`config.mk`:
```
export PLATFORM = asap7
export DESIGN_NAME = alu_op_sequencer_flat
export DESIGN_NICKNAME = d
export VERILOG_FILES = /design/src/rtl/alu_op_sequencer_if.sv /design/src/rtl/alu_op_sequencer.sv /design/src/flat_wrapper.sv
export SDC_FILE = /design/constraint.sdc
export NUM_CORES = 1
export LEC_CHECK = 0
export BUFFER_PORTS_ARGS = -buffer_cell BUFx4_ASAP7_75t_R
export CORE_ASPECT_RATIO = 1.25
export CORE_MARGIN = 1
export CORE_UTILIZATION = 40
export CORNER = BC
export DETAILED_ROUTE_END_ITERATION = 8
export PLACE_DENSITY_LB_ADDON = 0.3
export SETUP_SLACK_MARGIN = 20.0
export SYNTH_ARGS = -nofsm -noshare
export SYNTH_HDL_FRONTEND = slang
export SYNTH_SLANG_ARGS = --single-unit
```
`constraint.sdc`:
```
# times in ps, capacitances in fF
create_clock -name clk_i -period 470 [get_ports clk_i]
set_clock_uncertainty 20 [all_clocks]
set_input_delay 23.5 -clock clk_i [delete_from_list [all_inputs] [get_ports clk_i]]
set_output_delay 23.5 -clock clk_i [all_outputs]
set_load 10 [all_outputs]
```
`src/rtl/alu_op_sequencer_if.sv`:
```
// Handshake and ALU-side bundle for alu_op_sequencer: request in, ALU drive/return, result out.
// The sequencer uses the slave modport; the issuing stage (and the ALU return) use master.
interface alu_op_sequencer_if;
    logic        in_valid_i;
    logic        in_ready_o;
    logic        is_rtype_i;
    logic [2:0]  funct3_i;
    logic [6:0]  funct7_i;
    logic [31:0] rs1_val_i;
    logic [31:0] rs2_val_i;
    logic [31:0] imm_i;
    logic [31:0] alu_operand1_o;
    logic [31:0] alu_operand2_o;
    logic [3:0]  alu_ctrl_o;
    logic [31:0] alu_result_i;
    logic        out_valid_o;
    logic        out_ready_i;
    logic [31:0] result_o;
    logic        illegal_o;

    modport slave (
        input  in_valid_i, is_rtype_i, funct3_i, funct7_i, rs1_val_i, rs2_val_i, imm_i,
        input  alu_result_i, out_ready_i,
        output in_ready_o, alu_operand1_o, alu_operand2_o, alu_ctrl_o,
        output out_valid_o, result_o, illegal_o
    );

    modport master (
        output in_valid_i, is_rtype_i, funct3_i, funct7_i, rs1_val_i, rs2_val_i, imm_i,
        output alu_result_i, out_ready_i,
        input  in_ready_o, alu_operand1_o, alu_operand2_o, alu_ctrl_o,
        input  out_valid_o, result_o, illegal_o
    );
endinterface

```
`src/rtl/alu_op_sequencer.sv`:
```
// Issue-side driver for the combinational ALU: decodes OP/OP-IMM funct fields, holds registered
// operands/control on the ALU for 1 cycle (MUL_CYCLES for MUL) and returns the captured result.
module alu_op_sequencer #(
    parameter int unsigned MUL_CYCLES = 3
) (
    input logic               clk_i,
    input logic               rst_i,
    alu_op_sequencer_if.slave bus
);

    typedef enum logic [1:0] {
        IDLE = 2'd0,
        EXEC = 2'd1,
        DONE = 2'd2
    } state_e;

    localparam logic [3:0] CTRL_AND     = 4'b0000;
    localparam logic [3:0] CTRL_XOR     = 4'b0001;
    localparam logic [3:0] CTRL_ADD     = 4'b0010;
    localparam logic [3:0] CTRL_SLL     = 4'b0011;
    localparam logic [3:0] CTRL_SUB     = 4'b0110;
    localparam logic [3:0] CTRL_SRA     = 4'b0111;
    localparam logic [3:0] CTRL_MUL     = 4'b1000;
    localparam logic [3:0] CTRL_ILLEGAL = 4'b1111;
    localparam logic [3:0] MUL_LOAD     = 4'(MUL_CYCLES - 1);

    localparam logic [6:0] F7_ZERO = 7'b0000000;
    localparam logic [6:0] F7_ALT  = 7'b0100000;
    localparam logic [6:0] F7_MUL  = 7'b0000001;

    state_e      state_q, state_d;
    logic [3:0]  cnt_q, cnt_d;
    logic [31:0] op1_q, op1_d;
    logic [31:0] op2_q, op2_d;
    logic [3:0]  ctrl_q, ctrl_d;
    logic        flag_q, flag_d;
    logic [31:0] result_q, result_d;
    logic        illegal_q, illegal_d;

    logic [3:0]  dec_ctrl;
    logic        dec_illegal;
    logic        f7_zero_or_imm;

    // OP-IMM has no funct7, so AND/XOR accept any upper immediate bits there.
    always_comb begin
        dec_ctrl       = CTRL_ILLEGAL;
        dec_illegal    = 1'b1;
        f7_zero_or_imm = !bus.is_rtype_i || (bus.funct7_i == F7_ZERO);
        case (bus.funct3_i)
            3'b000: begin
                if (f7_zero_or_imm) begin
                    dec_ctrl    = CTRL_ADD;
                    dec_illegal = 1'b0;
                end else if (bus.funct7_i == F7_ALT) begin
                    dec_ctrl    = CTRL_SUB;
                    dec_illegal = 1'b0;
                end else if (bus.funct7_i == F7_MUL) begin
                    dec_ctrl    = CTRL_MUL;
                    dec_illegal = 1'b0;
                end
            end
            3'b111: begin
                if (f7_zero_or_imm) begin
                    dec_ctrl    = CTRL_AND;
                    dec_illegal = 1'b0;
                end
            end
            3'b100: begin
                if (f7_zero_or_imm) begin
                    dec_ctrl    = CTRL_XOR;
                    dec_illegal = 1'b0;
                end
            end
            3'b001: begin
                if (bus.funct7_i == F7_ZERO) begin
                    dec_ctrl    = CTRL_SLL;
                    dec_illegal = 1'b0;
                end
            end
            3'b101: begin
                if (bus.funct7_i == F7_ALT) begin
                    dec_ctrl    = CTRL_SRA;
                    dec_illegal = 1'b0;
                end
            end
            default: begin
                dec_ctrl    = CTRL_ILLEGAL;
                dec_illegal = 1'b1;
            end
        endcase
    end

    always_comb begin
        state_d   = state_q;
        cnt_d     = cnt_q;
        op1_d     = op1_q;
        op2_d     = op2_q;
        ctrl_d    = ctrl_q;
        flag_d    = flag_q;
        result_d  = result_q;
        illegal_d = illegal_q;
        case (state_q)
            IDLE: begin
                if (bus.in_valid_i) begin
                    op1_d   = bus.rs1_val_i;
                    op2_d   = bus.is_rtype_i ? bus.rs2_val_i : bus.imm_i;
                    ctrl_d  = dec_ctrl;
                    flag_d  = dec_illegal;
                    cnt_d   = (dec_ctrl == CTRL_MUL) ? MUL_LOAD : 4'd0;
                    state_d = EXEC;
                end
            end
            EXEC: begin
                // The ALU path is multicycle for MUL; only sample once the count has drained.
                if (cnt_q != 4'd0) begin
                    cnt_d = cnt_q - 4'd1;
                end else begin
                    result_d  = flag_q ? 32'd0 : bus.alu_result_i;
                    illegal_d = flag_q;
                    state_d   = DONE;
                end
            end
            DONE: begin
                if (bus.out_ready_i) begin
                    state_d = IDLE;
                end
            end
            default: begin
                state_d = IDLE;
            end
        endcase
    end

    always_ff @(posedge clk_i) begin
        if (rst_i) begin
            state_q   <= IDLE;
            cnt_q     <= 4'd0;
            op1_q     <= 32'd0;
            op2_q     <= 32'd0;
            ctrl_q    <= CTRL_AND;
            flag_q    <= 1'b0;
            result_q  <= 32'd0;
            illegal_q <= 1'b0;
        end else begin
            state_q   <= state_d;
            cnt_q     <= cnt_d;
            op1_q     <= op1_d;
            op2_q     <= op2_d;
            ctrl_q    <= ctrl_d;
            flag_q    <= flag_d;
            result_q  <= result_d;
            illegal_q <= illegal_d;
        end
    end

    assign bus.in_ready_o     = (state_q == IDLE);
    assign bus.out_valid_o    = (state_q == DONE);
    assign bus.alu_operand1_o = op1_q;
    assign bus.alu_operand2_o = op2_q;
    assign bus.alu_ctrl_o     = ctrl_q;
    assign bus.result_o       = result_q;
    assign bus.illegal_o      = illegal_q;

endmodule
```
`src/flat_wrapper.sv`:
```
// flat-port wrapper written by rule: the top's interface ports become plain ports
module alu_op_sequencer_flat 
#(
    parameter int unsigned MUL_CYCLES = 3
)
  (clk_i, rst_i, bus_in_valid_i, bus_is_rtype_i, bus_funct3_i, bus_funct7_i, bus_rs1_val_i, bus_rs2_val_i, bus_imm_i, bus_alu_result_i, bus_out_ready_i, bus_in_ready_o, bus_alu_operand1_o, bus_alu_operand2_o, bus_alu_ctrl_o, bus_out_valid_o, bus_result_o, bus_illegal_o);
  alu_op_sequencer_if bus_i ();
  input logic clk_i;
  input logic rst_i;
  input wire logic [$bits(bus_i.in_valid_i)-1:0] bus_in_valid_i;
  input wire logic [$bits(bus_i.is_rtype_i)-1:0] bus_is_rtype_i;
  input wire logic [$bits(bus_i.funct3_i)-1:0] bus_funct3_i;
  input wire logic [$bits(bus_i.funct7_i)-1:0] bus_funct7_i;
  input wire logic [$bits(bus_i.rs1_val_i)-1:0] bus_rs1_val_i;
  input wire logic [$bits(bus_i.rs2_val_i)-1:0] bus_rs2_val_i;
  input wire logic [$bits(bus_i.imm_i)-1:0] bus_imm_i;
  input wire logic [$bits(bus_i.alu_result_i)-1:0] bus_alu_result_i;
  input wire logic [$bits(bus_i.out_ready_i)-1:0] bus_out_ready_i;
  output wire logic [$bits(bus_i.in_ready_o)-1:0] bus_in_ready_o;
  output wire logic [$bits(bus_i.alu_operand1_o)-1:0] bus_alu_operand1_o;
  output wire logic [$bits(bus_i.alu_operand2_o)-1:0] bus_alu_operand2_o;
  output wire logic [$bits(bus_i.alu_ctrl_o)-1:0] bus_alu_ctrl_o;
  output wire logic [$bits(bus_i.out_valid_o)-1:0] bus_out_valid_o;
  output wire logic [$bits(bus_i.result_o)-1:0] bus_result_o;
  output wire logic [$bits(bus_i.illegal_o)-1:0] bus_illegal_o;
  assign bus_i.in_valid_i = bus_in_valid_i;
  assign bus_i.is_rtype_i = bus_is_rtype_i;
  assign bus_i.funct3_i = bus_funct3_i;
  assign bus_i.funct7_i = bus_funct7_i;
  assign bus_i.rs1_val_i = bus_rs1_val_i;
  assign bus_i.rs2_val_i = bus_rs2_val_i;
  assign bus_i.imm_i = bus_imm_i;
  assign bus_i.alu_result_i = bus_alu_result_i;
  assign bus_i.out_ready_i = bus_out_ready_i;
  assign bus_in_ready_o = bus_i.in_ready_o;
  assign bus_alu_operand1_o = bus_i.alu_operand1_o;
  assign bus_alu_operand2_o = bus_i.alu_operand2_o;
  assign bus_alu_ctrl_o = bus_i.alu_ctrl_o;
  assign bus_out_valid_o = bus_i.out_valid_o;
  assign bus_result_o = bus_i.result_o;
  assign bus_illegal_o = bus_i.illegal_o;
  alu_op_sequencer #(.MUL_CYCLES(MUL_CYCLES)) u_core (.clk_i(clk_i), .rst_i(rst_i), .bus(bus_i));
endmodule
```
; ---- Word-level counts from Yosys, hierarchy flattened
; Index checks and enable logic that the tools add are counted.
[word_totals]
reg_bits = 108
inputBits = 143
output_inout_bits = 103
elab_cells = 60
[classes]
add_sub_neg = 1
eq_ne = 13
mux = 25
n_bitwise = 1
n_reduce_logical = 12
[op_table]
columns = operator, count
row1 = $mux W32, 2
row2 = $mux W4, 8
row3 = $pmux W4 S5, 1
row4 = $eq A3 B3 Y1 const B, 3
row5 = $mux W2, 4
row6 = $pmux W4 S2, 1
row7 = $eq A7 B1 Y1 const B, 1
row8 = $eq A7 B6 Y1 const B, 1
row9 = $logic_not A7 Y1, 1
row10 = $mux W1, 6
row11 = $ne A2 B2 Y1 const B, 3
row12 = $pmux W2 S3, 1
row13 = $reduce_and A3 Y1, 2
row14 = $eq A4 B4 Y1 const B, 1
row15 = $pmux W1 S4, 1
row16 = $reduce_and A2 Y1, 2
row17 = $reduce_bool A4 Y1, 1
row18 = $sub A4 B1 Y4 const B, 1
row19 = $eq A3 B1 Y1 const B, 1
row20 = $logic_not A3 Y1, 1
row21 = $mux W3, 1
row22 = $eq A2 B1 Y1 const B, 1
row23 = $eq A2 B2 Y1 const B, 1
row24 = $logic_not A2 Y1, 1
row25 = other kinds (6), 6

; ---- Longest topological paths before layout
; Gate-level depths: netlist of run 1.
[depth]
word_depth = 9
ltp_mapped = 6
mapped_depth_nobuf = 5

; ---- Worst setup path before layout of run 1
; OpenSTA, ideal clock, no wires.
[synth_path]
path_kind = register to register
startpoint = register u_core.cnt_q[1]
endpoint = register u_core.illegal_q, in the netlist u_core.bus.illegal_o
setup_time_ps = 15.3
arrival_ps = 161.0
required_ps = 434.7
path_slack_ps = 273.7
stages_incl_launch_ff = 6
n_path_buf = 2
period_less_slack_ps = 196.3
path_cell_list = DFFHQNx1 -> AND4x1 -> AND3x1 -> BUFx3 -> BUFx3 -> OA211x2
[synth_via]
elab_chain_len = 3
[synth_lines]
columns = item, line_no
row1 = from (decl), alu_op_sequencer.sv:32  ; logic [3:0] cnt_q, cnt_d;
row2 = from (signal assigned), alu_op_sequencer.sv:146  ; cnt_q <= cnt_d;
row3 = $reduce_bool A4 Y1, alu_op_sequencer.sv:115  ; if (cnt_q != 4'd0) begin
row4 = $not A1 Y1 (no line), --
row5 = $reduce_and A2 Y1 (no line), --
row6 = to (signal assigned), alu_op_sequencer.sv:152  ; illegal_q <= illegal_d;
row7 = to (decl), alu_op_sequencer.sv:38  ; logic illegal_q, illegal_d;
; Every way passes these cells.
; A chain may end at the register's enable or synchronous reset.

; ---- Worst setup path in the final report of run 1
[layout_path]
startpoint = register u_core.cnt_q[1]
endpoint = register u_core.result_q[9], in the netlist u_core.bus.result_o[9]
[layout_via]
elab_chain_len = 3
[layout_lines]
columns = item, line_no
row1 = $reduce_bool A4 Y1, alu_op_sequencer.sv:115
row2 = $not A1 Y1 (no line), --
row3 = $reduce_and A2 Y1 (no line), --
row4 = to (signal assigned), alu_op_sequencer.sv:151  ; result_q <= result_d;
row5 = to (decl), alu_op_sequencer.sv:37  ; logic [31:0] result_q, result_d;
; Every way passes these cells.

==> results of run 1 <==
==> synth_stat cells (2+ instances only) <==
library cell and number:
OR2x2 66, OA211x2 69, BUFx3 5, OA21x2 36, AND2x2 36, NOR2x1 37
INVx1 111, NAND2x1 6, AOI22x1 2, OR4x1 5, DFFHQNx1 108, AOI211x1 2
AO21x1 35, BUFx2 41, OR3x1 3, AND3x1 37, AOI21x1 4
==> worst reg2reg max path: cells and delay by family (launching register included) <==
| family | cells | stage delay [ps] |
|---|---|---|
| AO/OA/AOI/OAI | 1 | 16 |
| flip-flops | 1 | 48 |
| AND/OR/NAND/NOR | 3 | 189 |
==> power by group <==
group	total [W]	switching, W	internal (W)
Combinational	0.000405	0.000199	0.000206
Clock	0.000217	0.000123	0.0000947
Sequential	0.000401	0.0000151	0.000386
==> flip-flops by register name, indices dropped and copies added, names as in the netlist <==
| signal | cells |
|---|---|
| u_core.bus.alu_operand1_o | 32 |
| u_core.bus.alu_operand2_o | 32 |
| u_core.bus.result_o | 32 |
| u_core.bus.alu_ctrl_o | 4 |
| u_core.cnt_q | 4 |
| u_core.state_q | 2 |
| u_core.bus.illegal_o | 1 |
| u_core.flag_q | 1 |
==> cell type report <==
| class | count | area (sq um) | share of cell area [%] |
|---|---|---|---|
| Sequential cell | 108 | 31.5 | 26.2 |
| Clock inverter | 3 | 0.292 | 0.242 |
| Inverter | 111 | 4.87 | 4.05 |
| Multi-Input combinational cell | 352 | 34.6 | 28.8 |
| Clock buffer | 13 | 1.71 | 1.42 |
| Timing Repair Buffer | 506 | 44.0 | 36.6 |
| Tap cell | 112 | 3.27 | 2.71 |
==> layer usage <==
layer | vias to the layer above | track usage, %
M6 | 0 | 0
M4 | 129 | 4.87
M1 | 2933 | -
M2 | 3447 | 19.4
M3 | 415 | 19.0
M5 | 0 | 3.77
M7 | - | 0
==> final timing paths <==
check	start	to	slack [ps]	cells after the start
hold / removal	bus_rs2_val_i[28]	u_core.bus.alu_operand2_o[28]	3	4
hold reg to reg	u_core.cnt_q[3]	u_core.cnt_q[3]	15	1
setup / recovery	u_core.cnt_q[1]	u_core.bus.result_o[9]	188	4
setup reg to reg	u_core.cnt_q[1]	u_core.bus.result_o[9]	188	4
==> metrics by stage <==
stage	instances	power [W]	utilization, %
floorplan	617	0.000660	-
global placement	929	0.000763	54.1
detailed placement	929	0.000764	54.1
CTS	1135	0.00101	62.7
global route	1205	0.00105	65.5
finish	1205	0.00102	65.5
==> cell families (layout without fill, tap and decap cells) <==
group / after synthesis / count (layout) / share of synthesized area, %
flip-flops: 108 / 108 / 42.3
AO/OA/AOI/OAI: 155 / 155 / 22.8
XOR/XNOR: 2 / 2 / 0.431
AND/OR/NAND/NOR: 195 / 195 / 23.4
buffers and inverters: 157 / 633 / 11.1
==> what timing repair did <==
item	CTS	global route
hold buffers	190	70
endpoints found under the hold margin	104	25
setup buffers	0	0
==> qor.csv, run 1 <==
metric,value,unit
critical path arrival,303,ps
CP max stage cell,AND3x2,
Final Cycle Share,59.9,%
Inserted Diodes,0,
fin crit period,282,ps
Post-Syn Nets,760,
htree depth,3,
worst hold path class,in -> reg,
cell area after layout,120,sq um
endpoints failing setup,0,
first-pass GRT wire length,3060,microns
worst vdd ir,0.00236,V
CP startpoint kind,register,
sequential share of the synthesized area,42.3,%
Post-DP Area,99.4,sq um
Cell Rows,56,
clk buf depth,2,
placeable core area,184,sq um
M3 wire len,926,microns
relative slew slack,7.69,%
GR Overflow Total,0,
Synth Register Bits,108,
dpl hpwl,1240,microns
1st-pass router iterations,3,
"Largest stage delay, worst path",95,ps
max layer used,M5,
DR DRC count,0,
maxcap violations,0,
Post-Synthesis Cells,617,
Tot GR Track Use,9.56,%
fmax,3550,MHz
DR iter-0 viols,100,
largest net degree at the start of global routing,104,
Die Ht,17.2,microns
RSZ-0062 raised after global routing,false,
PD cells,8510,nW/um^2
CTS Sinks,108,
vias in the first global route,6638,
post-synth top area share,42.3,%
Worst-path clk slew,23,ps
CP Max Fanout,67,
final hold slack,2.70,ps
fillers,891,
Yosys Warn Count,1,
Layout Nets,1231,
Unique masters post-synth,31,
Avg Inst Size Synth,0.121,sq um
CTS tree,built,
Synth area leaders,"DFFHQNx1, OA211x2, OR2x2",
total number of vias,6924,
CTS resizes,0,
clock latency on the worst-skew pair,50,ps
"wirelength, routed",1970,microns
CP Class,reg -> reg,
Worst Path Buf+Inv,0,
Antenna Nets Post-Route,0,
IO Pins,246,
Netlist Area Pre-Place,74.4,sq um
Pleak,78.9,nW
die width,14.2,microns
critical path endpoint category,register,
routability cong.,0.550,
WL M2,698,microns
worst slew pin tran,295,ps
fraction of layout cells with a size suffix above 1,67.3,%
largest area contributor in the netlist,DFFHQNx1,
"commonest non-fill, non-tap cell in the layout",BUFx2,
dpl ws,197,ps
Die ar.,245,sq um
worst path cell trace,"AND4x1, AND3x2, AND3x1, OA21x2",
Final Hold Violating Endpoints,0,
Main synth FF type,DFFHQNx1,
WP data required,491,ps
Worst path top cell family by delay,simple AND/OR/NAND/NOR gates,
synth-to-layout area growth,61.7,%
Async SR Flop Fraction,0,%
setup_tns,0,ps
M4 wire length,229,microns
CTS Buf Count,9,
outcome,"complete, no violations",
Starting Density,40.5,%
Root Buffer,BUFx4,
Via density,5.75,
Slew Limit Fails,0,
final worst slack,188,ps
WL/cell,1.63,microns
Port Buf Inserts,245,
"commonest non-fill, non-tap cells in the layout","BUFx2, BUFx4, INVx1",
No activity file was read; power rests on OpenSTA's default activity.
==> run 2: changes to the inputs <==
==> constraint.sdc (replaced) <==
# times in ps, capacitances in fF
create_clock -name clk_i -period 290 [get_ports clk_i]
set_clock_uncertainty 20 [all_clocks]
set_input_delay 14.5 -clock clk_i [delete_from_list [all_inputs] [get_ports clk_i]]
set_output_delay 14.5 -clock clk_i [all_outputs]
set_load 10 [all_outputs]
==> run 2 against run 1 <==
  * Register-to-register slack worse by 140 ps
  * Total power up 69%
  * Core utilization up 3.1 points
  * First-iteration DRC count up 42%
  * Clock power up 81%
  * Largest power group unchanged
  * Combinational power up 70%
  * Setup slack worse by 140 ps
  * Maximum frequency up 18%
  * Largest cell class unchanged
==> qor.csv, run 2 (synthesis results as in run 1) <==
metric,value,unit,change
CTS Sinks,108,,unchanged
R2R Setup Slk,51,ps,-137 ps
outcome,"complete, no violations",,
Switching Share,32.2,%,-0.72 points
synth-to-layout area growth,69.3,%,
largest net degree at the start of global routing,70,,-33%
CTS tree,built,,
clk buf depth,2,,unchanged
total number of vias,7400,,+6.9%
first-pass GRT wire length,3040,microns,-0.85%
critical path arrival,261,ps,-42 ps
Cell Rows,56,,unchanged
Die ar.,245,sq um,unchanged
worst hold path class,in -> reg,,
final hold slack,1.07,ps,-1.64 ps
routability cong.,0.550,,about the same
Slew Limit Fails,0,,unchanged
Root Buffer,BUFx4,,
WL M2,706,microns,+1.1%
fraction of layout cells with a size suffix above 1,69.2,%,+1.9 points
dpl ws,72.5,ps,-125 ps
final worst slack,51.5,ps,-137 ps
hold-critical path depth,5,,+1
Inserted Diodes,0,,unchanged
PD cells,13700,nW/um^2,+61%
Final Hold Violating Endpoints,0,,unchanged
placeable core area,184,sq um,unchanged
worst path cell trace,"AND3x1, BUFx6f, OR2x2, OA211x2, BUFx2",,
Worst-path clk slew,24,ps,about the same
"Largest stage delay, worst path",51,ps,-44 ps
Starting Density,40.5,%,unchanged
Die Ht,17.2,microns,unchanged
CTS Buf Count,9,,unchanged
CP max stage cell,DFFHQNx1,,
fmax,4190,MHz,+18%
relative slew slack,47.4,%,+40 points
CP Max Fanout,69,,+3.0%
M3 wire len,1050,microns,+13%
fin crit period,239,ps,-43.1 ps
Pint,0.00117,W,+70%
RSZ-0062 raised after global routing,false,,
worst vdd ir,0.00418,V,+78%
"commonest non-fill, non-tap cell in the layout",BUFx2,,
Layout Nets,1298,,+5.4%
Psw,0.000555,W,+65%
GR Overflow Total,0,,unchanged
min-delay src,bus_funct3_i[2],,
maxcap violations,0,,unchanged
R2R Path End,u_core.bus.alu_operand1_o[10],,
sequential share of power,37.3,%,-1.9 points
WP data required,313,ps,-179 ps
Worst R2R Path Depth,5,,+1
Comb power frac,39.9,%,+0.3 points
dpl hpwl,1280,microns,+3.3%
setup_tns,0,ps,unchanged
Port Buf Inserts,245,,unchanged
"commonest non-fill, non-tap cells in the layout","BUFx2, BUFx4, INVx1",,
worst slew pin tran,168,ps,-127 ps
DR DRC count,0,,unchanged
final core occ,68.6,%,+3.1 points
vias in the first global route,6750,,+1.7%
"wirelength, routed",2100,microns,+6.5%
Hold EP,u_core.bus.alu_ctrl_o[1],,
Pleak,83.6,nW,+5.9%
M4 wire length,232,microns,+1.3%
Antenna Nets Post-Route,0,,unchanged
IO Pins,246,,unchanged
Clock Power Share,22.7,%,+1.5 points
critical path endpoint category,register,,
Final Cycle Share,82.2,%,+22 points
Worst R2R Start,u_core.state_q[0],,
DR iter-0 viols,142,,+42%
CP Class,reg -> reg,,
endpoints failing setup,0,,unchanged
setup bufs post-CTS,0,,unchanged
WL/cell,1.65,microns,+0.94%
1st-pass router iterations,4,,+1
CTS resizes,0,,unchanged
die width,14.2,microns,unchanged
Tot GR Track Use,9.49,%,-0.078 points
htree depth,3,,unchanged
CP startpoint kind,register,,
Via density,5.82,,+1.2%
clock latency on the worst-skew pair,50,ps,about the same
==> run 2: routing by layer <==
metal / part of all wire [%] / GRT usage, % / up-vias
M7: 0 / 0 / -
M6: 0 / 0 / 0
M5: 5.4 / 3.75 / 2
M4: 11 / 4.75 / 138
M3: 50 / 19.4 / 478
M2: 34 / 18.6 / 3715
M1: - / - / 3067
==> run 2: layout make-up <==
cell class                 count  area (sq um)
clock buffer                  14          2.10
multi-input combinational    352          34.6
inverter                     111          4.87
clock inverter                 2         0.219
fill                         855          57.8
timing repair buffer         573          49.4
tap                          112          3.27
sequential                   108          31.5
==> run 2: power groups by stage <==
stage                     Sequential, W  Combinational [W]  Clock [W]
after floorplan                0.000664           0.000406          0
after detailed placement       0.000666           0.000575          0
after global placement         0.000666           0.000574          0
after global routing           0.000647           0.000709   0.000411
final                          0.000644           0.000689   0.000393
after CTS                      0.000644           0.000640   0.000394
==> run 2: stage by stage <==
step | instance area (sq um) | total power, W | std cells
floorplan | 74.4 | 0.00107 | 617
global placement | 101 | 0.00124 | 939
detailed placement | 101 | 0.00124 | 939
CTS | 117 | 0.00168 | 1147
global route | 126 | 0.00177 | 1272
finish | 126 | 0.00173 | 1272
==> run 2: what timing repair did <==
action / in CTS / in global routing
endpoints found under the setup margin: 0 / 0
hold endpoints to repair: 106 / 42
hold buffers: 192 / 125
==> run 2: worst max-delay path by stage <==
| stage | startpoint | end | slack, ps |
|---|---|---|---|
| after CTS | u_core.cnt_q[1] | u_core.bus.result_o[4] | 64 |
| after global routing | u_core.cnt_q[1] | u_core.bus.result_o[24] | 57 |
| after detailed placement | u_core.cnt_q[1] | u_core.bus.result_o[23] | 72 |
| after global placement | u_core.cnt_q[1] | u_core.bus.result_o[20] | 74 |
| final | u_core.state_q[0] | u_core.bus.alu_operand1_o[10] | 51 |
| after floorplan | u_core.cnt_q[1] | u_core.bus.illegal_o | 94 |
==> run 2: critical path: cells and delay by family, from the launching register on <==
kind / cells / cell delay, ps
buffers and inverters: 2 / 32
DFF: 1 / 51
and+or+nand+nor: 2 / 56
AOI/OAI and AO/OA: 1 / 19
==> run 3: changes to the inputs <==
==> constraint.sdc (replaced) <==
# times in ps, capacitances in fF
create_clock -name clk_i -period 220 [get_ports clk_i]
set_clock_uncertainty 20 [all_clocks]
set_input_delay 11 -clock clk_i [delete_from_list [all_inputs] [get_ports clk_i]]
set_output_delay 11 -clock clk_i [all_outputs]
set_load 10 [all_outputs]
==> run 3 against run 2 <==
  * Non-clock buffer count rose by 57
  * Combinational power is 38% higher
  * Maximum frequency rose by 12%
  * First-iteration DRC count shrank 7.7%
  * Setup slack worse by 44 ps
  * Die area unchanged
  * Largest power group unchanged
  * Design area increased by 3.8%
  * Routed wire length grew 8.2%
  * Final cell count increased by 4.5%
==> qor.csv, run 3 (synthesis results as in run 1) <==
metric,value,unit,change
CTS Sinks,108,,unchanged
"wirelength, routed",2270,microns,+8.2%
Tot GR Track Use,9.72,%,+0.24 points
Port Buf Inserts,245,,unchanged
RSZ-0062 raised after global routing,true,,
Die ar.,245,sq um,unchanged
worst vdd ir,0.00554,V,+32%
Starting Density,40.5,%,unchanged
post-route insts no fill,1329,,+4.5%
Placed Instances,944,,+0.53%
fraction of layout cells with a size suffix above 1,70.7,%,+1.5 points
htree depth,3,,unchanged
PD cells,17700,nW/um^2,+29%
fmax,4700,MHz,+12%
setup_tns,0,ps,unchanged
"commonest non-fill, non-tap cells in the layout","BUFx2, BUFx4, INVx1",,
Antenna Nets Post-Route,0,,unchanged
CTS Buf Count,9,,unchanged
Worst-path clk slew,23,ps,about the same
fin crit period,213,ps,-25.8 ps
M4 wire length,244,microns,+5.2%
DR iter-0 viols,131,,-7.7%
M3 wire len,1140,microns,+9.5%
synth-to-layout area growth,75.7,%,
Layout Nets,1355,,+4.4%
routability cong.,0.556,,+1.1%
Slew Limit Fails,0,,unchanged
CP Max Fanout,69,,unchanged
first-pass GRT wire length,3120,microns,+2.7%
Cell Rows,56,,unchanged
total number of vias,7762,,+4.9%
Inserted Diodes,0,,unchanged
Die Ht,17.2,microns,unchanged
DR DRC count,0,,unchanged
total chip power,0.00231,W,+34%
largest net degree at the start of global routing,70,,unchanged
worst slew pin tran,100,ps,-68.2 ps
worst hold path class,in -> reg,,
clock latency on the worst-skew pair,50,ps,about the same
endpoints failing setup,0,,unchanged
critical path endpoint category,register,,
CTS tree,built,,
CP Class,reg -> reg,,
WL M2,763,microns,+8.1%
relative slew slack,68.7,%,+21 points
Final Cycle Share,96.7,%,+14 points
outcome,"complete, no violations",,
Root Buffer,BUFx4,,
maxcap violations,0,,unchanged
WL/cell,1.71,microns,+3.6%
Final Hold Violating Endpoints,0,,unchanged
"commonest non-fill, non-tap cell in the layout",BUFx2,,
placeable core area,184,sq um,unchanged
CP startpoint kind,register,,
dpl hpwl,1310,microns,+1.8%
clk buf depth,2,,unchanged
WP data required,242,ps,-70 ps
GR Overflow Total,0,,unchanged
vias in the first global route,6711,,-0.58%
critical path arrival,235,ps,-26 ps
Via density,5.84,,+0.39%
Pleak,86.4,nW,+3.4%
1st-pass router iterations,4,,unchanged
IO Pins,246,,unchanged
die width,14.2,microns,unchanged
## run 3: changes by cell type in the layout (fill, tap and decap cells not counted)
cell     change
AND3x1       -1
BUFx2       +49
BUFx4f       +1
BUFx24       +1
BUFx10       +1
BUFx3        +7
BUFx12f      +1
AND3x2       +1
BUFx6f       -3
## run 3: routing by layer
metal / up-vias / part of all wire (%) / track usage, %
M7: - / 0 / 0
M6: 0 / 0 / 0
M5: 0 / 5.2 / 3.73
M4: 145 / 11 / 4.78
M3: 480 / 50 / 19.5
M2: 3956 / 34 / 19.7
M1: 3181 / - / -
## run 3: worst max-delay path: stages (launching register included)
cell and delay (ps):
DFFHQNx1 48, AND3x2 26, BUFx24 21, OR2x2 26, OA211x2 19, BUFx2 14
## run 3: path summary, 6_finish.rpt
kind                                         to  cells past startpoint  slack [ps]         startpoint
setup / recovery   u_core.bus.alu_operand1_o[4]                      5           7  u_core.state_q[1]
setup reg to reg   u_core.bus.alu_operand1_o[4]                      5           7  u_core.state_q[1]
hold reg to reg                 u_core.cnt_q[3]                      1          15    u_core.cnt_q[3]
hold / removal    u_core.bus.alu_operand1_o[27]                      5           2  bus_rs1_val_i[27]
## run 3: where the power goes
part / switching, W / internal (W) / total [W]
registers: 0.0000251 / 0.000824 / 0.000849
clock network: 0.000262 / 0.000255 / 0.000517
logic: 0.000456 / 0.000492 / 0.000948
## run 3: layout make-up
class	instances	area, sq um
timing repair buffer	630	54.1
clock buffer	14	2.10
multi-input combinational	352	34.7
tap	112	3.27
inverter	111	4.87
fill	811	53.0
sequential	108	31.5
clock inverter	2	0.219
## run 3: through the flow
stage | hold slack (ps) | utilization, % | area, sq um | setup WS (ps)
after detailed placement | 8.37 | 55.1 | 101 | 17.3
after global routing | 0.210 | 71.2 | 131 | -1.48
after floorplan | 2.08 | - | 74.4 | 23.7
after global placement | 7.85 | 55.1 | 101 | 19.0
after CTS | -25.5 | 64.2 | 118 | 23.1
final | 1.56 | 71.2 | 131 | 7.31
## run 3: repair_timing
item	CTS	global route
pin swaps	0	3
gates resized for setup	1	4
setup buffers	0	3
hold endpoints to repair	105	88
setup endpoints to repair	1	50
hold buffers	196	170
